$ cat config.mk
export PLATFORM = ihp-sg13g2
export DESIGN_NAME = event_encoder
export DESIGN_NICKNAME = d
export VERILOG_FILES = /design/src/rtl/event_enc_pkg.sv /design/src/rtl/event_encoder_prio_select.sv /design/src/rtl/event_encoder.sv
export SDC_FILE = /design/constraint.sdc
export NUM_CORES = 1
export LEC_CHECK = 0
export ABC_AREA = 0
export BUFFER_PORTS_ARGS = -buffer_cell sg13g2_buf_4
export CORE_AREA = 22 22 85 88
export CTS_CLUSTER_SIZE = 5
export DETAILED_ROUTE_END_ITERATION = 16
export DIE_AREA = 0 0 107 110
export GPL_TIMING_DRIVEN = 0
export PLACE_DENSITY = 0.83
export SETUP_SLACK_MARGIN = 0.2
export SLEW_MARGIN = 15
export SYNTH_ARGS = -nofsm -noshare
export SYNTH_HDL_FRONTEND = slang
export SYNTH_SLANG_ARGS = --single-unit
$ cat constraint.sdc
create_clock -name clk -period 1.53 [get_ports clk]
set_input_delay 0.0765 -clock clk [delete_from_list [all_inputs] [get_ports clk]]
set_output_delay 0.0765 -clock clk [all_outputs]
set_load 0.03 [all_outputs]
$ cat src/rtl/event_enc_pkg.sv
// ---------------------------------------------------------------------------
// event_enc_pkg
// Shared definitions for the event encoder slice.
//   state_t    : IDLE (no code held) / HOLD (code_out holds an undelivered code)
//   code_width : derives the code width from the number of request lines
//   DEFAULT_N  : default number of request lines
// ---------------------------------------------------------------------------
package event_enc_pkg;

  localparam int DEFAULT_N = 8;

  typedef enum logic {
    IDLE = 1'b0,
    HOLD = 1'b1
  } state_t;

  // A single line still needs a one-bit code so the port never collapses
  // to zero width.
  function automatic int code_width(input int n);
    return (n <= 1) ? 1 : $clog2(n);
  endfunction

endpackage

$ cat src/rtl/event_encoder_prio_select.sv
// ---------------------------------------------------------------------------
// prio_select
// Combinational rotating priority picker shared by fixed-priority and
// round-robin modes.
//   vec   : N-bit request vector to search
//   base  : index where the upward search starts (wraps past N-1 to 0)
//   found : at least one bit of vec is set
//   idx   : first set index at or above base, wrapping
// ---------------------------------------------------------------------------
module prio_select
  import event_enc_pkg::*;
#(
  parameter int N      = DEFAULT_N,
  parameter int CODE_W = code_width(N)
) (
  input  logic [N-1:0]      vec,
  input  logic [CODE_W-1:0] base,
  output logic              found,
  output logic [CODE_W-1:0] idx
);

  logic [2*N-1:0]    doubled;
  logic [N-1:0]      rotated;
  logic [CODE_W-1:0] offset;

  // Rotate the vector right by base so the search always starts at bit 0;
  // shifting a doubled copy gives the wrap-around for free.
  assign doubled = {vec, vec} >> base;
  assign rotated = doubled[N-1:0];

  // Lowest set bit of the rotated vector. Scanning downward lets the last
  // hit (the lowest index) win.
  always_comb begin
    offset = '0;
    for (int i = N - 1; i >= 0; i--) begin
      if (rotated[i]) begin
        offset = CODE_W'(i);
      end
    end
  end

  assign found = |vec;

  // N is a power of two, so CODE_W-bit addition wraps modulo N.
  assign idx = base + offset;

endmodule

$ cat src/rtl/event_encoder.sv
// ---------------------------------------------------------------------------
// event_encoder
// Sequential N-to-CODE_W event encoder with a valid/ready code output.
// Requests are captured into a pending bitmap; one pending line at a time is
// loaded into code_out and held until the consumer accepts it.
//   clk         : rising-edge clock
//   rst         : synchronous, active-high reset
//   req_in      : event request lines, sampled every cycle
//   code_out    : index of the granted line, stable while valid_out is high
//   valid_out   : code_out holds an undelivered code
//   ready_in    : consumer accepts; transfer on valid_out && ready_in
//   pending_out : captured events not yet loaded into code_out
//   overrun_out : sticky, an event hit a line that was already pending
//   ovr_clr     : clears overrun_out (a new overrun in the same cycle wins)
// Parameters: N request lines (power of two), RR = 0 fixed priority with
// lowest index first, RR = 1 round-robin starting after the last loaded line.
// ---------------------------------------------------------------------------
module event_encoder
  import event_enc_pkg::*;
#(
  parameter  int N      = DEFAULT_N,
  parameter  int RR     = 0,
  localparam int CODE_W = code_width(N)
) (
  input  logic              clk,
  input  logic              rst,
  input  logic [N-1:0]      req_in,
  output logic [CODE_W-1:0] code_out,
  output logic              valid_out,
  input  logic              ready_in,
  output logic [N-1:0]      pending_out,
  output logic [N-1:0]      overrun_out,
  input  logic              ovr_clr
);

  state_t            state;
  logic [N-1:0]      pending;
  logic [N-1:0]      overrun;
  logic [CODE_W-1:0] last;
  logic [CODE_W-1:0] code;

  logic [CODE_W-1:0] base;
  logic              sel_found;
  logic [CODE_W-1:0] sel_idx;
  logic              load;
  logic [N-1:0]      load_mask;
  logic [N-1:0]      overrun_set;

  // Round-robin resumes one past the last loaded line; fixed priority always
  // searches from line 0. last resets to N-1 so the first search starts at 0.
  assign base = (RR != 0) ? (last + CODE_W'(1)) : '0;

  prio_select #(
    .N      (N),
    .CODE_W (CODE_W)
  ) u_select (
    .vec   (pending),
    .base  (base),
    .found (sel_found),
    .idx   (sel_idx)
  );

  // A new code is loaded whenever the output slot is free (IDLE) or is being
  // emptied by a handshake this edge, and something is pending. Only the
  // registered pending value is considered, never req_in directly.
  always_comb begin
    load      = sel_found && ((state == IDLE) || ready_in);
    load_mask = '0;
    if (load) begin
      load_mask = N'(1) << sel_idx;
    end
  end

  // A request on a line that is pending and not being loaded this edge
  // collapses into the existing event. A request coinciding with the load of
  // its own line simply re-arms that line and is not an overrun.
  assign overrun_set = req_in & pending & ~load_mask;

  // Single state register block: pending capture, sticky overrun, the
  // IDLE/HOLD handshake FSM and the held code all advance together.
  always_ff @(posedge clk) begin
    if (rst) begin
      state   <= IDLE;
      pending <= '0;
      overrun <= '0;
      last    <= CODE_W'(N - 1);
      code    <= '0;
    end else begin
      pending <= (pending & ~load_mask) | req_in;
      overrun <= (ovr_clr ? '0 : overrun) | overrun_set;

      if (load) begin
        code  <= sel_idx;
        last  <= sel_idx;
        state <= HOLD;
      end else if ((state == HOLD) && ready_in) begin
        state <= IDLE;
      end
    end
  end

  assign code_out    = code;
  assign valid_out   = (state == HOLD);
  assign pending_out = pending;
  assign overrun_out = overrun;

endmodule

# After elaboration in Yosys (flattened, before gate mapping)
# Index checks and enable logic that the tools add are counted.
totals:
  ff_bits: 20
  inputBits: 12
  out_inout_bits: 20
  word_cells: 29
classes:
  shifts: 1
  mux: 12
  n_bitwise: 7
  n_reduce_logical: 5
op_table:
  columns: ["cell", "count"]
  rows:
  - ["$and 8x8->8", 3]
  - ["$mux 3", 8]
  - ["$mux 8", 2]
  - ["$or 8x8->8", 2]
  - ["$not 8->8", 1]
  - ["$reduce_or 8->1", 1]
  - ["$shl 1x3->8 const A", 1]
  - ["$logic_and 1x1->1", 2]
  - ["$mux 1", 2]
  - ["$reduce_bool 2->1", 1]
  - ["$logic_or 1x1->1", 1]
  - ["$not 1->1", 1]

# Longest topological paths before layout
# Gate-level depths: netlist (run 1).
depth:
  ltp_word: 13
  mapped_depth: 5
  mapped_depth_nobuf: 4

# By module
# From an unflattened synthesis (run 1), not the netlist that was laid out.
unflattened:
  cells_unflattened: 227
  area_unflattened_um2: 3285.8
modules_own_cells:
  columns: ["mod", "n_inst", "cells_each", "area_each_um2", "seq_area_each_um2"]
  rows:
  - ["event_encoder", 1, 109, 1899.7, 979.8]
  - ["prio_select", 1, 118, 1386.1, 0.0]

# Worst setup path before layout (run 1)
# OpenSTA, ideal clock, no wires.
synth_timing:
  path_type: "register -> register"
  start: "reg pending[3] (netlist: pending_out[3])"
  end: "reg overrun[7] (netlist: overrun_out[7])"
  setup_time_ns: 0.122
  arrival_ns: 0.852
  required_ns: 1.408
  path_slack_ns: 0.555
  path_stages_with_launch: 5
  path_buffers: 0
  synth_period_minus_slack_ns: 0.975
  cell_sequence: "dfrbpq_1 nor4_2 and2_2 and3_1 o21ai_1"
synth_via:
  elab_chain_cells: 9
  elab_cells_between_ends: 11
  classes_between: "shift (1); mux (5); bitwise (3); reduce/logical (2)"
synth_lines:
  columns: ["item", "line", "source"]
  rows:
  - ["start: declaration", "event_encoder.sv:37", "logic [N-1:0] pending;"]
  - ["start signal: assignment", "event_encoder.sv:89", "pending <= (pending & ~load_mask) | req_in;"]
  - ["$mux 3 (4 in series)", "event_encoder_prio_select.sv:36", "if (rotated[i]) begin"]
  - ["$shl 1x3->8", "event_encoder.sv:70", "load_mask = N'(1) << sel_idx;"]
  - ["$mux 8 (*)", "event_encoder.sv:69", "if (load) begin"]
  - ["$not 8->8 (*)", "event_encoder.sv:77", "assign overrun_set = req_in & pending & ~load_mask;"]
  - ["$and 8x8->8 (*)", "event_encoder.sv:77", null]
  - ["$or 8x8->8 (*)", "event_encoder.sv:90", "overrun <= (ovr_clr ? '0 : overrun) | overrun_set;"]
  - ["end signal: assignment", "event_encoder.sv:90", null]
  - ["end: declaration", "event_encoder.sv:38", "logic [N-1:0] overrun;"]
# Every way passes the cells marked *; elsewhere a longest branch is shown, timed or not.
# A chain may end at the register's enable or synchronous reset.

# Worst setup path after layout (run 1)
layout_timing:
  start: "reg pending[0] (netlist: pending_out[0])"
  end: "reg pending[6] (netlist: pending_out[6])"
layout_via:
  elab_chain_cells: 6
  elab_cells_between_ends: 8
  classes_between: "shift (1); mux (2); bitwise (3); reduce/logical (2)"
layout_lines:
  columns: ["item", "line"]
  rows:
  - ["$reduce_or 8->1 / $mux 3 (equally long branches)", "event_encoder_prio_select.sv:42, event_encoder_prio_select.sv:36"]
  - ["$logic_and 1x1->1 / $shl 1x3->8 (equally long branches)", "event_encoder.sv:67, event_encoder.sv:70"]
  - ["$mux 8 (*)", "event_encoder.sv:69"]
  - ["$not 8->8 (*)", "event_encoder.sv:89"]
  - ["$and 8x8->8 (*)", "event_encoder.sv:89"]
  - ["$or 8x8->8 (*)", "event_encoder.sv:89"]
# Marks and branches as above.

==> results of run 1 <==
## critical path, cell delays in order (launching register included)
cell,delay (ns)
dfrbpq_1,0.27
nor4_2,0.25
nand2_1,0.19
nor4_2,0.15
o21ai_1,0.10
## report_power, final
group,switching [W],internal [W],total [W]
clock,0.000102,0.0000649,0.000167
sequential,0.0000257,0.000741,0.000766
combinational,0.0000927,0.0000795,0.000172
## layer usage
metal / vias up / wire length, um / track usage / share of wire
Metal5: - / 0 / 0 / 0
Metal1: 474 / - / - / -
Metal4: 0 / 26 / 0 / 0.0071
Metal2: 378 / 2297 / 0.1315 / 0.63
Metal3: 10 / 1322 / 0.05828 / 0.36
## cell usage after synthesis (all sizes together)
cell	number
inv	6
nor2	6
a21oi	15
and2	3
dfrbpq	20
a21o	3
nand2	10
nor2b	2
or2	2
nand2b	8
and3	1
tiehi	1
or4	1
nand3b	3
o21ai	11
a221oi	2
buf	3
nor4	3
nand3	5
## cell usage in the layout (no fill, tap or decap), drive strengths merged
cell type	n
nand3b	3
nand2b	8
buf	41
and2	3
nor2b	2
inv	6
or2	2
nand2	10
a221oi	2
a21o	3
tiehi	20
or4	1
nand3	5
nor4	3
o21ai	11
and3	1
nor2	6
a21oi	15
dfrbpq	20
## through the flow
step	utilization	area, um^2	total power, W	hold slack, ns	setup slack (ns)
floorplan	-	1916	0.0008675	0.1292	0.5554
global placement	0.5855	2366	0.0009425	0.2273	0.5181
detailed placement	0.5891	2380	0.0009493	0.2295	0.4877
CTS	0.6004	2426	0.001112	0.02668	0.4714
global route	0.6004	2426	0.001144	0.01363	0.3716
finish	0.6004	2426	0.001106	0.02962	0.4602
## path summary, 6_finish.rpt
check / startpoint / endpoint / slack [ns] / cells after the start
setup reg to reg: pending_out[0] / pending_out[6] / 0.46 / 4
setup / recovery: pending_out[0] / pending_out[6] / 0.46 / 4
hold / removal: rst / pending_out[4] / 0.03 / 2
hold reg to reg: code_out[1] / code_out[1] / 0.31 / 2
## layout make-up
cell class | count | area, um^2
Sequential cell | 20 | 979.8
Tie cell | 20 | 145.2
Inverter | 6 | 32.66
Fill cell | 219 | 1615
Buffer | 3 | 23.59
Timing Repair Buffer | 33 | 464.5
Multi-Input combinational cell | 75 | 734.8
Clock buffer | 5 | 45.36
## sequential cells by signal (all words and copies together) (netlist names)
| name | flops |
|---|---|
| code_out | 3 |
| overrun_out | 8 |
| pending_out | 8 |
| valid_out | 1 |
## logic make-up (layout without fill, tap and decap cells)
logic type             Yosys count  after routing  share of synthesized area
other                            1             20                   0.004082
AOI/OAI and AO/OA               31             31                     0.1704
buffers and inverters            9             47                    0.03163
DFF                             20             20                     0.5510
and+or+nand+nor                 44             44                     0.2429
==> impl_metrics.py, run 1 <==
metrics = {
    "placed_design": {
        "hpwl_mm": 2.980,
        "portBuffers": 31,
        "gp_congestion": 0.4661,
        "dpl.cell_count": 157,
    },
    "clock_tree": {
        "h-tree-depth": 2,
        "cts_made_buffers": 5,
        "cts_resized": 0,
        "cts_buffer_depth": 2,
        "postCtsSetupRepairBufs": 0,
        "clkSinkCount": 20,
        "clkTransAtPathRegs_ns": 0.06,
        "clockRootBuffer": "buf_2",
        "clock_latency_ns": 0.19,
        "cts_tree": "done",
        "postCtsHoldBufs": 0,
    },
    "finish": {
        "drive_gt1_frac": 0.2593,
        "final_cells": 162,
        "nNetsFinal": 176,
        "syn_to_final_growth_pct": 36.43,
        "antenna_cells": 0,
    },
    "detailed_routing": {
        "vias": 862,
        "antenna_left": 0,
        "vias_per_cell": 5.321,
        "wirelength_mm": 3.646,
        "first_pass_iters": 4,
        "drc_errors": 0,
        "drt-initial-drc-count": 55,
        "routedWlPerCell_um": 22.51,
    },
    "worst_setup_path": {
        "path_max_fanout": 8,
        "worstSetupPathType": "reg -> reg",
        "end_kind": "register",
        "cp_data_arrival_time_ns": 1.14,
        "crit_path_start_kind": "register",
        "cp.required_ns": 1.60,
    },
    "timing": {
        "clock_skew_ns": 0.002733,
        "setup_tns_ns": 0,
        "hold_violations": 0,
        "slew_headroom": 0.9052,
        "rsz0062_at_grt": "false",
        "min_period_ns": 1.070,
        "report.final.slew_viol_count": 0,
        "drv_fanout": 0,
        "setup_viol": 0,
        "fmax_mhz": 934.7,
        "period_share": 0.6992,
        "worstMarginPinSlew_ns": 0.2378,
    },
    "floorplan": {
        "dieArea_um2": 11770,
        "num_rows": 17,
        "coreArea_um2": 4041,
        "initial_core_util": 0.4401,
        "ios": 32,
        "die_w_um": 107,
        "die_h_um": 110,
        "taps": 0,
    },
    "grt": {
        "antenna_found_initial": 0,
        "grt_max_degree": 9,
        "grtUsageTotal": 0.04538,
        "grt_pass1_wl_mm": 5.644,
        "overflow": 0,
        "grt_pass1_vias": 875,
    },
    "yosys": {
        "synth_top_area_frac": 0.5510,
        "yosysWarnings": 1,
        "synth_cells": 105,
        "synth_area_um2": 1778,
        "yosysTopAreaCell": "dfrbpq_1",
        "ys_seq_elements": 20,
        "syn_area_per_cell_um2": 16.93,
        "netlist_top_cells_area": "dfrbpq_1, a21oi_1, o21ai_1",
        "ys_seq_area_frac": 0.5510,
        "yosysUniqueCellTypes": 22,
    },
    "power_and_ir_drop": {
        "peakVddDrop_mv": 2.457,
        "p_per_area_nw_per_um2": 456.0,
        "p_leak_nw": 114.5,
    },
    "job": {
        "cap_violations": 0,
    },
    "run_status": {
        "status": "completed",
    },
    "worst_hold_path": {
        "hold_class": "in -> reg",
    },
}
No activity file was read; power rests on OpenSTA's default activity.
==> inputs of run 2 (changes only) <==
--- a/config.mk
+++ b/config.mk
@@ -5,14 +5,14 @@
 export SDC_FILE = /design/constraint.sdc
 export NUM_CORES = 1
 export LEC_CHECK = 0
-export ABC_AREA = 0
+export ABC_AREA = 1
 export BUFFER_PORTS_ARGS = -buffer_cell sg13g2_buf_4
 export CORE_AREA = 22 22 85 88
 export CTS_CLUSTER_SIZE = 5
 export DETAILED_ROUTE_END_ITERATION = 16
 export DIE_AREA = 0 0 107 110
 export GPL_TIMING_DRIVEN = 0
-export PLACE_DENSITY = 0.83
+export PLACE_DENSITY = 0.82
 export SETUP_SLACK_MARGIN = 0.2
 export SLEW_MARGIN = 15
 export SYNTH_ARGS = -nofsm -noshare
==> constraint.sdc (replaced) <==
create_clock -name clk -period 1.1 [get_ports clk]
set_input_delay 0.055 -clock clk [delete_from_list [all_inputs] [get_ports clk]]
set_output_delay 0.055 -clock clk [all_outputs]
set_load 0.03 [all_outputs]
==> impl_metrics.py, run 2 <==
metrics = {
    "run_status": {
        "status": "completed",
    },
    "placed_design": {
        "portBuffers": 30,
        "hpwl_mm": 2.916,
        "pre_cts_ws_ns": 0.07426,
        "gp_congestion": 0.4842,
    },
    "finish": {
        "mostFrequentLayoutCell": "buf_4",
        "final_cell_mix": "buf_4, buf_1, tiehi",
        "antenna_cells": 0,
        "drive_gt1_frac": 0.3420,
        "fillers": 214,
        "syn_to_final_growth_pct": 51.27,
        "final_util": 0.6426,
        "nNetsFinal": 205,
    },
    "timing": {
        "rsz0062_at_grt": "true",
        "clock_skew_ns": 0.009328,
        "drv_fanout": 0,
        "hold_violations": 0,
        "worstMarginPinSlew_ns": 0.1895,
        "setup_viol": 0,
        "report.final.slew_viol_count": 0,
        "fmax_mhz": 955.7,
        "min_period_ns": 1.046,
        "setup_tns_ns": 0,
        "fin_ws_ns": 0.05366,
        "slew_headroom": 0.9244,
        "period_share": 0.9512,
    },
    "clock_tree": {
        "clock_latency_ns": 0.19,
        "clockRootBuffer": "buf_2",
        "cts_made_buffers": 5,
        "cts_buffer_depth": 2,
        "clkTransAtPathRegs_ns": 0.07,
        "clkSinkCount": 20,
        "h-tree-depth": 2,
        "cts_tree": "done",
    },
    "worst_setup_path": {
        "path_delay_family": "simple AND/OR/NAND/NOR gates",
        "end_kind": "register",
        "worst_path_largest_cell_delay_ns": 0.21,
        "rrSetupSlack_ns": 0.05,
        "cp-endpoint": "code_out[2]",
        "r2r_cells": 8,
        "worstSetupPathType": "reg -> reg",
        "cp_data_arrival_time_ns": 1.10,
        "worst-path-stages": 8,
        "r2r-end": "code_out[2]",
        "slowest_stage": "dfrbpq_2",
        "critPathBufInv": 4,
        "crit_path_start_kind": "register",
        "cpMostUsedCell": "buf_1",
        "crit-reg2reg-launch": "pending_out[1]",
        "cp.required_ns": 1.16,
        "worstPathCellList": "nor2_2 > nand2_2 > inv_2 > nand3_1 > buf_2 > buf_1 > buf_1 > a21oi_2",
        "crit_path_start": "pending_out[1]",
        "path_max_fanout": 3,
    },
    "yosys": {
        "synth_flop_cell": "dfrbpq_1",
        "synth_common_cells": "nand2_1, a21oi_1, dfrbpq_1, inv_1, nor2_1",
        "synth_area_um2": 1716,
        "synthMostInstantiatedCell": "nand2_1",
        "ys_seq_area_frac": 0.5708,
        "yosysWarnings": 1,
        "netlist_top_cells_area": "dfrbpq_1, a21oi_1, nand2_1",
        "synth_cells": 114,
        "synth_top_area_frac": 0.5708,
        "yosysTopAreaCell": "dfrbpq_1",
        "ys_seq_elements": 20,
        "syn_area_per_cell_um2": 15.06,
        "yosysUniqueCellTypes": 13,
    },
    "power_and_ir_drop": {
        "p_per_area_nw_per_um2": 617.1,
        "p_leak_nw": 106.4,
        "internal_power_w": 0.001264,
        "finalPower_w": 0.001602,
        "p_comb_frac": 0.172,
        "peakVddDrop_mv": 8.457,
        "swShare": 0.2111,
        "p_switching_w": 0.0003382,
        "clkPwrFrac": 0.167,
        "power.sequential.fraction": 0.660,
    },
    "detailed_routing": {
        "drc_errors": 0,
        "wirelength_mm": 4.083,
        "routedWlPerCell_um": 21.16,
        "drt-initial-drc-count": 89,
        "vias": 977,
        "vias_per_cell": 5.062,
        "first_pass_iters": 4,
        "antenna_left": 0,
    },
    "grt": {
        "grt_pass1_vias": 914,
        "overflow": 0,
        "grtUsageTotal": 0.04789,
        "grt_max_degree": 9,
        "antenna_found_initial": 0,
        "grt_pass1_wl_mm": 5.904,
    },
    "floorplan": {
        "ios": 32,
        "die_w_um": 107,
        "num_rows": 17,
        "taps": 0,
        "initial_core_util": 0.4248,
        "die_h_um": 110,
        "dieArea_um2": 11770,
        "coreArea_um2": 4041,
    },
    "worst_hold_path": {
        "hold_start": "req_in[4]",
        "hold_class": "in -> reg",
    },
    "job": {
        "cap_violations": 0,
    },
}
run 2: cell types whose count changed after synthesis, sizes merged, moves of 2 or more:
cell,previous run,this run
a21o,3,0
nor4,3,0
inv,6,17
o21ai,11,5
a21oi,15,21
nor2,6,16
and2,3,0
nand2,10,23
nand2b,8,1
a221oi,2,0
nand3b,3,0
or2,2,0
nand3,5,7
run 2: final cells by class:
type / instances / area (um^2) / area share
plain buffers: 2 / 14.52 / 0.005590
clock buffers: 7 / 59.88 / 0.02306
inverters: 17 / 99.79 / 0.03843
multi-input cells: 74 / 665.9 / 0.2565
flip-flops and latches: 20 / 996.1 / 0.3836
tie cells: 20 / 145.2 / 0.05590
repair buffers: 53 / 615.1 / 0.2369
run 2: worst min-delay path by stage:
stage / endpoint / slack, ns / cells past startpoint
3_3_place_gp: pending_out[6] / 0.22 / 3
5_1_grt: pending_out[6] / 0.01 / 3
6_report: pending_out[4] / 0.02 / 3
3_5_place_dp: pending_out[3] / 0.20 / 2
4_1_cts: pending_out[4] / 0.01 / 3
2_1_floorplan: pending_out[0] / 0.15 / 2
run 2: kinds of logic (layout without fill, tap and decap cells):
family	count (synthesis)	count (layout)	share of synthesized area
AND/OR/NAND/NOR	48	48	0.2252
AO/OA/AOI/OAI	26	26	0.1374
flip-flops	20	20	0.5708
other	1	20	0.004228
buffers and inverters	19	79	0.06237
run 2: power groups by stage:
stage	Clock (W)	Sequential, W	Combinational [W]
3_3_place_gp	0	0.00108	0.000218
2_1_floorplan	0	0.00111	0.0000843
3_5_place_dp	0	0.00108	0.000223
6_report	0.000268	0.00106	0.000276
5_1_grt	0.000296	0.00106	0.000300
4_1_cts	0.000274	0.00106	0.000251
run 2: layer usage:
| layer | track usage | wire length (um) | vias to the layer above |
|---|---|---|---|
| Metal5 | 0 | 0 | - |
| Metal4 | 0 | 107 | 0 |
| Metal3 | 0.07038 | 1765 | 28 |
| Metal2 | 0.1275 | 2210 | 433 |
| Metal1 | - | - | 516 |
run 2: timing repair:
item / in CTS / in global routing
hold buffers: 1 / 0
endpoints found under the setup margin: 9 / 14
gates cloned: 0 / 0
pin swaps: 6 / 15
gates resized for setup: 6 / 8
setup buffers: 11 / 9
hold endpoints to repair: 2 / 0
run 2: worst reg2reg max path, stage by stage, from the launching register on:
cell      delay (ns)
dfrbpq_2        0.21
nor2_2          0.08
nand2_2         0.07
inv_2           0.04
nand3_1         0.17
buf_2           0.13
buf_1           0.07
buf_1           0.08
a21oi_2         0.07
run 2: through the flow:
stage / instances / instance area, um^2 / hold slack, ns
6_report: 193 / 2596 / 0.02161
5_1_grt: 193 / 2596 / 0.009595
4_1_cts: 184 / 2506 / 0.01327
3_5_place_dp: 165 / 2328 / 0.2034
3_3_place_gp: 163 / 2313 / 0.2157
2_1_floorplan: 133 / 1878 / 0.1495
